**config.mk**
```make
export PLATFORM = asap7
export DESIGN_NAME = instruction_fetch_queue
export DESIGN_NICKNAME = d
export VERILOG_FILES = /design/src/rtl/instruction_fetch_queue.sv
export SDC_FILE = /design/constraint.sdc
export NUM_CORES = 1
export LEC_CHECK = 0
export BUFFER_PORTS_ARGS = -buffer_cell BUFx4_ASAP7_75t_R
export CORE_ASPECT_RATIO = 0.75
export CORE_MARGIN = 1
export CORE_UTILIZATION = 35
export CORNER = TC
export DETAILED_ROUTE_END_ITERATION = 6
export PLACE_DENSITY_LB_ADDON = 0.08
export RECOVER_POWER = 25
export SETUP_SLACK_MARGIN = 15.0
export SLEW_MARGIN = 10
export SYNTH_ARGS = -nofsm -noshare
export SYNTH_HDL_FRONTEND = slang
export SYNTH_SLANG_ARGS = --single-unit
```
**constraint.sdc**
```tcl
# times in ps, capacitances in fF
create_clock -name f_clk -period 400 [get_ports f_clk]
set_clock_uncertainty 10 [all_clocks]
set_input_delay 60 -clock f_clk [delete_from_list [all_inputs] [get_ports f_clk]]
set_output_delay 60 -clock f_clk [all_outputs]
set_load 10 [all_outputs]
```
**src/rtl/instruction_fetch_queue.sv**
```systemverilog
// Fetch unit: issues one PC-addressed memory request at a time and queues {instr, pc}
// in a prefetch FIFO whose head is offered to decode; a stalled head holds, redirect flushes.
module instruction_fetch_queue #(
  parameter int                     PC_WIDTH = 32,
  parameter int                     IWIDTH   = 32,
  parameter int                     QDEPTH   = 4,
  parameter logic [PC_WIDTH-1:0]    RESET_PC = '0,
  parameter logic [PC_WIDTH-1:0]    PC_STEP  = PC_WIDTH'(4)
) (
  input  logic                      f_clk,
  input  logic                      f_rst,
  input  logic                      f_i_ce,
  input  logic                      f_i_redirect,
  input  logic [PC_WIDTH-1:0]       f_i_redirect_pc,
  output logic                      f_o_req,
  output logic [PC_WIDTH-1:0]       f_o_addr,
  input  logic                      f_i_ack,
  input  logic [IWIDTH-1:0]         f_i_instr,
  output logic                      f_o_ce,
  output logic [IWIDTH-1:0]         f_o_instr,
  output logic [PC_WIDTH-1:0]       f_o_pc,
  input  logic                      f_i_stall,
  output logic [$clog2(QDEPTH):0]   f_o_count
);

  localparam int AW = $clog2(QDEPTH);
  localparam int CW = AW + 1;
  localparam logic [CW-1:0] DEPTH_C = CW'(QDEPTH);

  typedef enum logic [1:0] {S_IDLE, S_WAIT, S_DROP} state_t;

  state_t              state;
  logic [PC_WIDTH-1:0] pc;
  logic [IWIDTH-1:0]   q_instr [QDEPTH];
  logic [PC_WIDTH-1:0] q_pc    [QDEPTH];
  logic [AW-1:0]       rd_ptr;
  logic [AW-1:0]       wr_ptr;
  logic [CW-1:0]       count;
  logic                push;
  logic                pop;
  logic                issue;

  // Issue only from IDLE, so the outstanding slot is already reflected in the count test.
  always_comb begin
    push  = (state == S_WAIT) && f_i_ack && !f_i_redirect;
    pop   = (count != '0) && !f_i_stall && !f_i_redirect;
    issue = (state == S_IDLE) && f_i_ce && !f_i_redirect && (count < DEPTH_C);
  end

  always_ff @(posedge f_clk) begin
    if (f_rst) begin
      state    <= S_IDLE;
      pc       <= RESET_PC;
      f_o_req  <= 1'b0;
      f_o_addr <= '0;
      rd_ptr   <= '0;
      wr_ptr   <= '0;
      count    <= '0;
    end else begin
      f_o_req  <= issue;
      f_o_addr <= issue ? pc : '0;

      // An ack in DROP retires the stale request even if another redirect arrives.
      case (state)
        S_IDLE:  if (issue) state <= S_WAIT;
        S_WAIT:  if (f_i_ack) state <= S_IDLE;
                 else if (f_i_redirect) state <= S_DROP;
        S_DROP:  if (f_i_ack) state <= S_IDLE;
        default: state <= S_IDLE;
      endcase

      if (f_i_redirect) begin
        pc     <= f_i_redirect_pc;
        rd_ptr <= '0;
        wr_ptr <= '0;
        count  <= '0;
      end else begin
        if (push) begin
          wr_ptr <= wr_ptr + 1'b1;
          pc     <= pc + PC_STEP;
        end
        if (pop) rd_ptr <= rd_ptr + 1'b1;
        case ({push, pop})
          2'b10:   count <= count + 1'b1;
          2'b01:   count <= count - 1'b1;
          default: count <= count;
        endcase
      end
    end
  end

  // The fetch PC is unchanged while a request is outstanding, so it is the entry's PC.
  always_ff @(posedge f_clk) begin
    if (push) begin
      q_instr[wr_ptr] <= f_i_instr;
      q_pc[wr_ptr]    <= pc;
    end
  end

  assign f_o_count = count;
  assign f_o_ce    = (count != '0);
  assign f_o_instr = f_o_ce ? q_instr[rd_ptr] : '0;
  assign f_o_pc    = f_o_ce ? q_pc[rd_ptr] : '0;

endmodule

```
======== Word-level counts from Yosys, hierarchy flattened ========
Memory sizes are Yosys's and may differ from the RTL's. A register that Yosys moved wholly into a read port is not among the register bits.
Index checks and enable logic that the tools add are counted.
word-level totals
  register bits after elaboration ......... 74
  bits in latches ......................... 0
  RAM bits ................................ 256
  memory bits (read-only) ................. 0
  bits of input ports ..................... 70
  output and inout port bits .............. 101
  word-level logic and storage cells ...... 55
  memories ................................ 2
memories
  name     depth  width  rd ports  clocked after memory_dff  write ports  line  text
  q_instr  4      32     1         1                         1            34    logic [IWIDTH-1:0] q_instr [QDEPTH];
  q_pc     4      32     1         1                         1            35    logic [PC_WIDTH-1:0] q_pc [QDEPTH];
operators by class
  add/subtract/negate cells ............... 5
  $mul .................................... 0
  divide/modulo/power cells ............... 0
  order comparisons ....................... 1
  equal/unequal tests ..................... 7
  shift-type cells ........................ 0
  multiplexer cells ....................... 16
  bitwise gates (word level) .............. 1
  reduce and logical (&&, ||, !) cells .... 16
operator list
  kind                     count
  $mux W32                 4
  $add A32 B3 Y32 const B  1
  $mux W2                  8
  $logic_and A1 B1 Y1      7
  $pmux W2 S3              1
  $pmux W3 S2              1
  $add A2 B1 Y2 const B    2
  $eq A2 B1 Y1 const B     2
  $eq A2 B2 Y1 const B     2
  $ne A2 B2 Y1 const B     2
  $reduce_bool A2 Y1       2
  $reduce_or A2 Y1         2
  $add A3 B1 Y3 const B    1
  $lt A3 B3 Y1 const B     1
  $ne A3 B3 Y1 const B     1
  $reduce_and A3 Y1        1
  $reduce_bool A3 Y1       1
  $sub A3 B1 Y3 const B    1
  $logic_not A1 Y1         2
  $logic_not A2 Y1         1
  $mux W1                  2
  $not A1 Y1               1

======== Depth between registers and ports, before layout ========
Gate-level depths: netlist (run 1).
  depth after elaboration ................. 6
  gate-level depth with buffers ........... 9
  mapped depth without buffers ............ 5

======== Worst setup path after synthesis (run 1) ========
No wires, ideal clock.
  path type ............................... reg-to-output
  from .................................... register count[0], in the netlist f_o_count[0]
  to ...................................... output port f_o_pc[22]
  arrival time ............................ 304.2 ps
  required time ........................... 330.0 ps
  setup slack ............................. 25.8 ps
  cell stages (with the launch flop) ...... 6
  buffers on the path ..................... 2
  cells stage by stage .................... DFFHQNx1 > INVx1 > OR3x1 > BUFx2 > BUFx2 > OA21x2
between the ends
  cells in the longest elaborated chain, start to end .. 2
ends and longest elaborated chain
  item                    line  text
  start, declared         38    logic [CW-1:0] count;
  start signal, assigned  84    2'b10: count <= count + 1'b1;
  start signal, assigned  85    2'b01: count <= count - 1'b1;
  start signal, assigned  86    default: count <= count;
  $reduce_bool A3 Y1      101   assign f_o_ce = (count != '0);
  named net f_o_ce        19    output logic f_o_ce,
  $mux W32                103   assign f_o_pc = f_o_ce ? q_pc[rd_ptr] : '0;
  end, declared           21    output logic [PC_WIDTH-1:0] f_o_pc,
The timed path passes the listed nets, and every way through them passes these cells.

==> impl_metrics.toml, run 1 <==
[floorplanning]
ioPinCount = 171
die_area_um2 = 741
num_rows = 80
width_of_the_chip_um = 31.1
floorplan.die.height_um = 23.8
initial_cell_density_of_the_core_pct = 35.4
fp.coreArea_um2 = 628

[clock_tree]
htree_levels = 1
clock_tree_root = "BUFx8"
clk_path_buf_depth = 3
clk_transition_reported_paths_ps = 22
tritoncts = "built"
cts_buffers = 20
clock_sink_count = 332
clock_latency_ps = 92

[timing]
layout_worst_path_cycle_share_pct = 102
worst_margin_slew_ps = 222
fin_setup_tns_ps = -229
hold_viol = 0
post-route-min-period_ps = 408
slew_headroom_pct = 30.5
maxClockFrequency_ghz = 2.45
rsz0062_at_grt = "true"
number_of_setup_violations_in_the_final_report = 52
finalMaxSlewViolations = 0
worst_slack_ps = -7.98

[setup_path]
critical_path.cell_chain = "BUFx6f, BUFx12f, BUFx12f, BUFx16f, OA211x2, OA21x2, BUFx6f"
slowest_delay_ps = 71
cp_data_arrival_time_ps = 338
timing.critical_path.fanout_max = 12
start_kind = "flop"
setup.worst_path.end_class = "output pin"
timing.setup.critical_path_class = "reg2out"
slowest_stage = "DFFHQNx3"
crit_required_ps = 330

[logic_synthesis]
synth_cell_type_count = 26
synth_area_um2 = 222
synth_top_cells_by_area = "DFFHQNx1 44%, NAND2x1 8.6%, OA211x2 7.0%"
synthCells = 1757
syn_area_per_cell_um2 = 0.126
synthesis.yosys.warnings = 1
synth_top_area_cell = "DFFHQNx1"
synth_top_flop_cell = "DFFHQNx1"
synth-seq-cells = 332
fraction_of_post_synthesis_cell_area_in_the_top_cell_type_by_area_pct = 43.6
syn-num-nets = 1827
ys_seq_area_share_pct = 43.6
async_flop_share_pct = 0

[power_and_ir_drop]
p_total_w = 0.00223
power.density_cell_area_nw_per_um2 = 8490
total_switching_power_w = 0.000546
power_leakage_nw = 298
share_comb_of_total_power_pct = 13.8
clock_group_share_of_total_power_pct = 34.4
switching_share_pct = 24.5
p_int_w = 0.00168
power.sequential.fraction_pct = 51.8
irDropWorstVdd_v = 0.00424

[drt]
wirelength_um = 5740
drcViolationCount = 0
wire_per_inst_um = 2.67
drt-pass1-iter-count = 4
viasPerCell = 7.26
drt_iter0_markers = 260
vias = 15638
route.antenna.remaining_nets = 0

[global_route]
grt_start_max_net_pins = 65
grt_first_pass_wirelength_um = 8330
global_route.usage.total_pct = 9.06
first_global_vias = 13960
grt_remaining_overflow = 0

[place]
place.detailed.hpwl_um = 3340
place_congestion = 0.537
placement.cell_area_um2 = 240
port_buffers = 170

[cells_and_area]
drive_above_1_share_pct = 41.8
multi_input_comb_area_um2 = 107
layout.cells.most_common = "DFFHQNx1"
nFillCells = 3102
leading_cell_types_in_the_layout_fill_and_taps_excluded = "330 x DFFHQNx1, 205 x NAND2x1, 179 x INVx1, 147 x OA21x2, 141 x AND2x2"
final_net_count = 2010
stdcell_area_um2 = 262
syn2layout_area_growth_pct = 18.1
antenna-diode-count = 0
ff_latch_area_um2 = 96.9

[worst_hold_path]
min_path_type = "in2reg"

[run_status]
outcome = "finished, violations left"
failed_checks = "setup timing"

[flow_run]
maxCapViolations = 0
-- worst max-delay path, delay by kind of cell (launching register included) --
| family | cells | cell delay (ps) |
|---|---|---|
| AOI/OAI and AO/OA | 2 | 60 |
| buffers and inverters | 5 | 111 |
| DFF | 1 | 71 |
-- final cells by class --
type	instances	area share [%]
inverters	181	3.04
clock inverters	4	0.217
clock buffers	30	2.93
flip-flops and latches	332	36.9
repair buffers	318	14.1
well taps	201	2.23
multi-input cells	1087	40.6
-- through the flow --
step | utilization (%) | setup slack (ps) | instances | hold WS, ps
3_3_place_gp | 38.3 | 68.4 | 2026 | 44.4
6_report | 41.8 | -7.98 | 2153 | 3.38
3_5_place_dp | 38.3 | 66.7 | 2026 | 45.0
5_1_grt | 41.8 | -21.3 | 2153 | 0.100
4_1_cts | 41.7 | -9.16 | 2145 | 0.187
2_1_floorplan | - | 25.8 | 1757 | 43.5
-- flip-flops by register name (all words and copies together) (netlist names), named ones only --
name and flops:
f_o_addr 32, wr_ptr 2, state 2, f_o_count 3, q_pc 128, f_o_req 1
rd_ptr 2, pc 32, q_instr 128
-- path summary, 6_finish.rpt --
| check | startpoint | endpoint | slack (ps) | cells after the start |
|---|---|---|---|---|
| max reg2reg | state[1] | q_instr[3][30] | 18 | 6 |
| min | f_i_instr[28] | q_instr[0][28] | 3 | 3 |
| max | flop | f_o_pc[30] | -8 | 7 |
| min reg2reg | q_pc[0][3] | q_pc[0][3] | 44 | 1 |
-- power by group through the flow --
stage	clock [W]	combinational [W]	sequential (W)
after CTS	0.000780	0.000309	0.00116
after global placement	0	0.000292	0.00119
after floorplan	0	0.000247	0.00118
final	0.000767	0.000307	0.00116
after global routing	0.000809	0.000323	0.00116
after detailed placement	0	0.000293	0.00119
-- Yosys cell counts (7+ instances only) --
master,instances
OR2x2,10
DFFHQNx1,332
AO21x1,132
AO22x1,7
AND2x2,141
OA211x2,134
INVx1,181
OR4x1,27
AND3x1,14
XNOR2x2,11
AOI21x1,62
NAND2x1,219
AO32x1,12
OR5x1,10
BUFx3,7
OA21x2,147
OR3x1,29
NOR2x1,115
OAI21x1,9
BUFx2,147
-- metal layers --
layer	vias up	GRT usage, %	routed length, um
M5	2	1.67	175
M2	8662	23.3	2650
M4	147	2.13	403
M3	709	17.2	2510
M7	-	0	0
M1	6118	-	-
M6	0	0	1
-- cells by family after synthesis --
kind of cell / Yosys count / synth area share (%)
flops: 332 / 43.6
simple gates: 568 / 22.7
compound gates: 506 / 23.9
xor+xnor: 13 / 0.938
buf+inv: 338 / 8.83
-- repair_timing --
item / 4_1_cts / 5_1_grt
endpoints found under the setup margin: 65 / 65
hold endpoints to repair: 94 / 2
gates resized for setup: 151 / 19
pin swaps: 60 / 16
hold buffers: 58 / 2
gates cloned: 18 / 2
setup buffers: 9 / 4
Power figures use the tool's default switching activity.
==> run 2, diff against run 1 <==
--- a/config.mk
+++ b/config.mk
@@ -5,6 +5,7 @@
 export SDC_FILE = /design/constraint.sdc
 export NUM_CORES = 1
 export LEC_CHECK = 0
+export ABC_AREA = 1
 export BUFFER_PORTS_ARGS = -buffer_cell BUFx4_ASAP7_75t_R
 export CORE_ASPECT_RATIO = 0.75
 export CORE_MARGIN = 1
==> impl_metrics.toml, run 2 <==
[place]
place.detailed.hpwl_um = 3390
place_congestion = 0.543
port_buffers = 170
pre_cts_slack_ps = 63.6

[setup_path]
start_kind = "flop"
cp_data_arrival_time_ps = 334
slowest_stage = "DFFHQNx3"
slowest_delay_ps = 77
ff2ff_setup_slack_ps = 3
setup.worst_path.end_class = "output pin"
r2r_start = "state[0]"
timing.critical_path.fanout_max = 32
critical_path.cell_chain = "BUFx6f, BUFx12f, BUFx12f, AO21x1, AOI21x1, BUFx6f"
rr_worst_depth = 7
timing.setup.critical_path_class = "reg2out"
critical_path.reg2reg.endpoint = "q_instr[1][20]"
crit_required_ps = 330

[global_route]
first_global_vias = 14107
grt_start_max_net_pins = 69
grt_remaining_overflow = 0
grt_first_pass_wirelength_um = 8360
global_route.usage.total_pct = 9.03

[drt]
topRoutingLayerUsed = "M5"
route.antenna.remaining_nets = 0
dr_wl_m4_um = 364
m2_length_um = 2640
wirelength_um = 5730
m3_wirelength_um = 2590
drcViolationCount = 0
wire_per_inst_um = 2.69
drt-pass1-iter-count = 4
viasPerCell = 7.21
vias = 15364
drt_iter0_markers = 298

[logic_synthesis]
syn-num-nets = 1759
synth_top_flop_cell = "DFFHQNx1"
synth_cell_type_count = 32
fraction_of_post_synthesis_cell_area_in_the_top_cell_type_by_area_pct = 43.3
synthCells = 1689
synth_top_area_cell = "DFFHQNx1"
synth_commonest_cells = "410 x AO21x1, 332 x DFFHQNx1, 311 x NOR2x1"
synth_most_common_cell = "AO21x1"
synthesis.yosys.warnings = 1
syn_area_per_cell_um2 = 0.132
synth-seq-cells = 332
async_flop_share_pct = 0
synth_area_um2 = 224
synth_top_cells_by_area = "DFFHQNx1 43%, AO21x1 16%, NOR2x1 12%"
ys_seq_area_share_pct = 43.3

[timing]
worst_slack_ps = -4.33
layout_worst_path_cycle_share_pct = 101
maxClockFrequency_ghz = 2.47
finalMaxSlewViolations = 0
rsz0062_at_grt = "true"
slew_headroom_pct = 14.7
worst_margin_slew_ps = 273
post-route-min-period_ps = 404
hold_viol = 0
number_of_setup_violations_in_the_final_report = 10

[clock_tree]
clock_tree_root = "BUFx8"
cts_buffers = 20
clk_transition_reported_paths_ps = 18
clk_path_buf_depth = 3
tritoncts = "built"
clock_latency_ps = 93
htree_levels = 1
clock_sink_count = 332

[floorplanning]
die_area_um2 = 745
floorplan.die.height_um = 23.9
fp.coreArea_um2 = 630
num_rows = 80
ioPinCount = 171
width_of_the_chip_um = 31.2
initial_cell_density_of_the_core_pct = 35.5

[cells_and_area]
leading_cell_types_in_the_layout_fill_and_taps_excluded = "410 x AO21x1, 330 x DFFHQNx1, 312 x NOR2x1, 124 x BUFx2, 112 x AO21x2"
final_net_count = 1985
nFillCells = 3120
drive_above_1_share_pct = 29.1
antenna-diode-count = 0
layout.cells.most_common = "AO21x1"
fin_util_pct = 41.5
largestRegisters = "q_instr x128, q_pc x128"
syn2layout_area_growth_pct = 16.8

[power_and_ir_drop]
power.density_cell_area_nw_per_um2 = 8730
power_leakage_nw = 273
irDropWorstVdd_v = 0.00279

[worst_hold_path]
hold_path_startpoint = "f_i_instr[6]"
worst_hold_path.endpoint = "q_instr[3][6]"
min_path_type = "in2reg"
min_delay_path_depth = 3

[run_status]
outcome = "finished, violations left"
failed_checks = "setup timing"

[flow_run]
maxCapViolations = 0
run 2: worst max-delay path: cells and delay by family (launching register included):
family	cells	cell delay [ps]
AOI/OAI and AO/OA	2	48
buffers and inverters	4	109
DFF	1	77
run 2: stage by stage:
step	cells	TNS (ps)	power (W)	instance area, um2	hold WS, ps
floorplan	1689	0	0.00145	224	56.6
global placement	1971	0	0.00150	237	54.6
detailed placement	1971	0	0.00150	237	55.4
CTS	2116	-0.354	0.00230	261	0.00759
global route	2130	-693	0.00234	261	0.130
finish	2130	-17.2	0.00228	261	5.13
run 2: worst max path at each step:
stage                       startpoint            end  slack (ps)
after floorplan           f_o_count[2]  f_o_instr[10]          82
after global placement            flop  f_o_instr[16]          60
after detailed placement          flop  f_o_instr[16]          64
after CTS                         flop  f_o_instr[16]        -0.2
after global routing              flop  f_o_instr[16]         -17
final                             flop  f_o_instr[16]          -4
run 2: power by group:
part | switching, W | total (W) | internal (W)
logic | 0.000142 | 0.000339 | 0.000197
clock network | 0.000374 | 0.000798 | 0.000424
registers | 0.0000498 | 0.00114 | 0.00109
total | 0.000565 | 0.00228 | 0.00172
run 2: kinds of logic after synthesis:
logic type	synth area share [%]
AO/OA/AOI/OAI	29.7
XOR/XNOR	0.358
buffers and inverters	8.25
flip-flops	43.3
AND/OR/NAND/NOR	18.5
run 2: area by class of cell:
cell class / instances / area (um2) / area share (%)
flip-flops and latches: 332 / 96.9 / 37.1
multi-input cells: 1142 / 108 / 41.4
repair inverters: 2 / 0.190 / 0.0725
inverters: 95 / 4.40 / 1.68
clock inverters: 6 / 1.11 / 0.424
well taps: 201 / 5.86 / 2.24
clock buffers: 30 / 7.90 / 3.02
repair buffers: 322 / 36.7 / 14.1
run 2: what timing repair did:
action | 4_1_cts | 5_1_grt
endpoints found under the hold margin | 156 | 3
setup buffers | 14 | 7
gates resized for setup | 183 | 8
setup endpoints to repair | 65 | 65
hold buffers | 79 | 3
pin swaps | 12 | 10
cloned | 16 | 4
run 2: metal layers:
layer,global-route usage [%],up-vias
M7,0,-
M6,0,0
M5,1.30,0
M4,2.17,124
M3,17.4,605
M2,23.1,8583
M1,-,6052
==> run 3, diff against run 2 <==
--- a/config.mk
+++ b/config.mk
@@ -12,7 +12,7 @@
 export CORE_UTILIZATION = 35
 export CORNER = TC
 export DETAILED_ROUTE_END_ITERATION = 6
-export PLACE_DENSITY_LB_ADDON = 0.08
+export PLACE_DENSITY = 0.65
 export RECOVER_POWER = 25
 export SETUP_SLACK_MARGIN = 15.0
 export SLEW_MARGIN = 10
==> impl_metrics.toml, run 3 (synthesis gave the netlist of run 2 again) <==
[run_status]
outcome = "completed"

[flow_run]
maxCapViolations = 0

[power_and_ir_drop]
p_total_w = 0.00221
irDropWorstVdd_v = 0.00333
power_leakage_nw = 259
power.density_cell_area_nw_per_um2 = 8680

[cells_and_area]
layout.cells.most_common = "AO21x1"
antenna-diode-count = 0
finish.cell_count_without_fillers = 2080
stdcell_area_um2 = 254
syn2layout_area_growth_pct = 13.7
final_net_count = 1937
leading_cell_types_in_the_layout_fill_and_taps_excluded = "410 x AO21x1, 330 x DFFHQNx1, 312 x NOR2x1, 112 x AO21x2, 100 x AOI21x1"
drive_above_1_share_pct = 27.4
largestRegisters = "q_instr x128, q_pc x128"

[global_route]
grt_start_max_net_pins = 87
global_route.usage.total_pct = 8.22
grt_first_pass_wirelength_um = 7810
first_global_vias = 14258
grt_remaining_overflow = 0

[floorplanning]
num_rows = 80
initial_cell_density_of_the_core_pct = 35.5
floorplan.die.height_um = 23.9
width_of_the_chip_um = 31.2
fp.coreArea_um2 = 630
die_area_um2 = 745
ioPinCount = 171

[place]
place_congestion = 0.545
placed_cells = 1965
placement.cell_area_um2 = 236
port_buffers = 170
place.detailed.hpwl_um = 3220

[setup_path]
cp_data_arrival_time_ps = 324
crit_required_ps = 330
timing.setup.critical_path_class = "reg2out"
start_kind = "flop"
timing.critical_path.fanout_max = 22
setup.worst_path.end_class = "output pin"

[clock_tree]
cts_buffers = 19
clk_path_buf_depth = 3
tritoncts = "built"
htree_levels = 1
clk_transition_reported_paths_ps = 18
clock_sink_count = 332
clock_latency_ps = 90
clock_tree_root = "BUFx8"

[drt]
route.antenna.remaining_nets = 0
drcViolationCount = 0
drt-pass1-iter-count = 4
vias = 15042
drt_iter0_markers = 344
wire_per_inst_um = 2.48
viasPerCell = 7.23
wirelength_um = 5150

[worst_hold_path]
min_path_type = "in2reg"

[timing]
finalMaxSlewViolations = 0
maxClockFrequency_ghz = 2.54
post-route-min-period_ps = 394
rsz0062_at_grt = "true"
hold_viol = 0
layout_worst_path_cycle_share_pct = 98.5
number_of_setup_violations_in_the_final_report = 0
worst_margin_slew_ps = 281
slew_headroom_pct = 12.2
fin_setup_tns_ps = 0
hold-worst-slack_ps = 6.45
run 3: worst max-delay path, cell delays in order, from the launching register on:
cell and delay, ps:
DFFHQNx3 73, BUFx12f 30, BUFx16f 28, AO21x1 24
AO21x1 24, AOI21x1 21, BUFx6f 28
run 3: per-stage QoR:
step	util, %	worst slack [ps]
after floorplan	-	82.4
after global placement	37.5	33.8
after detailed placement	37.5	32.2
after CTS	40.5	7.18
after global routing	40.4	-5.16
final	40.4	5.82
run 3: what timing repair did:
item,CTS,global route
pin swaps,5,21
gates resized for setup,185,4
hold buffers,59,0
setup buffers,10,2
hold endpoints to repair,156,0
setup endpoints to repair,65,65
cloned,10,1
run 3: layout make-up:
cell class / count / area [um2]
clock inverter: 4 / 0.365
inverter: 95 / 4.43
timing repair inverter: 2 / 0.233
multi-input combinational: 1142 / 108
timing repair buffer: 275 / 31.0
fill: 2983 / 375
sequential: 332 / 96.9
clock buffer: 29 / 7.28
tap: 201 / 5.86
run 3: path summary, 6_finish.rpt:
| kind | end | from | slack [ps] | cells past startpoint |
|---|---|---|---|---|
| setup / recovery | f_o_pc[19] | flop | 6 | 6 |
| hold / removal | pc[16] | f_i_redirect_pc[16] | 6 | 4 |
| setup reg to reg | q_instr[1][22] | state[0] | 14 | 7 |
| hold reg to reg | flop | rd_ptr[1] | 58 | 2 |
run 3: per-layer routing:
metal,share of wire [%],wire [um],global-route usage [%]
M7,0,0,0
M6,0,0,0
M5,2.3,118,1.08
M4,8.2,421,1.81
M3,45,2330,16.1
M2,44,2280,21.0
run 3: where the power goes:
group	leakage, nW	internal, W	switching [W]
sequential	72.4	0.00109	0.0000494
clock	11.6	0.000383	0.000346
combinational	175	0.000193	0.000141
total	259	0.00167	0.000537
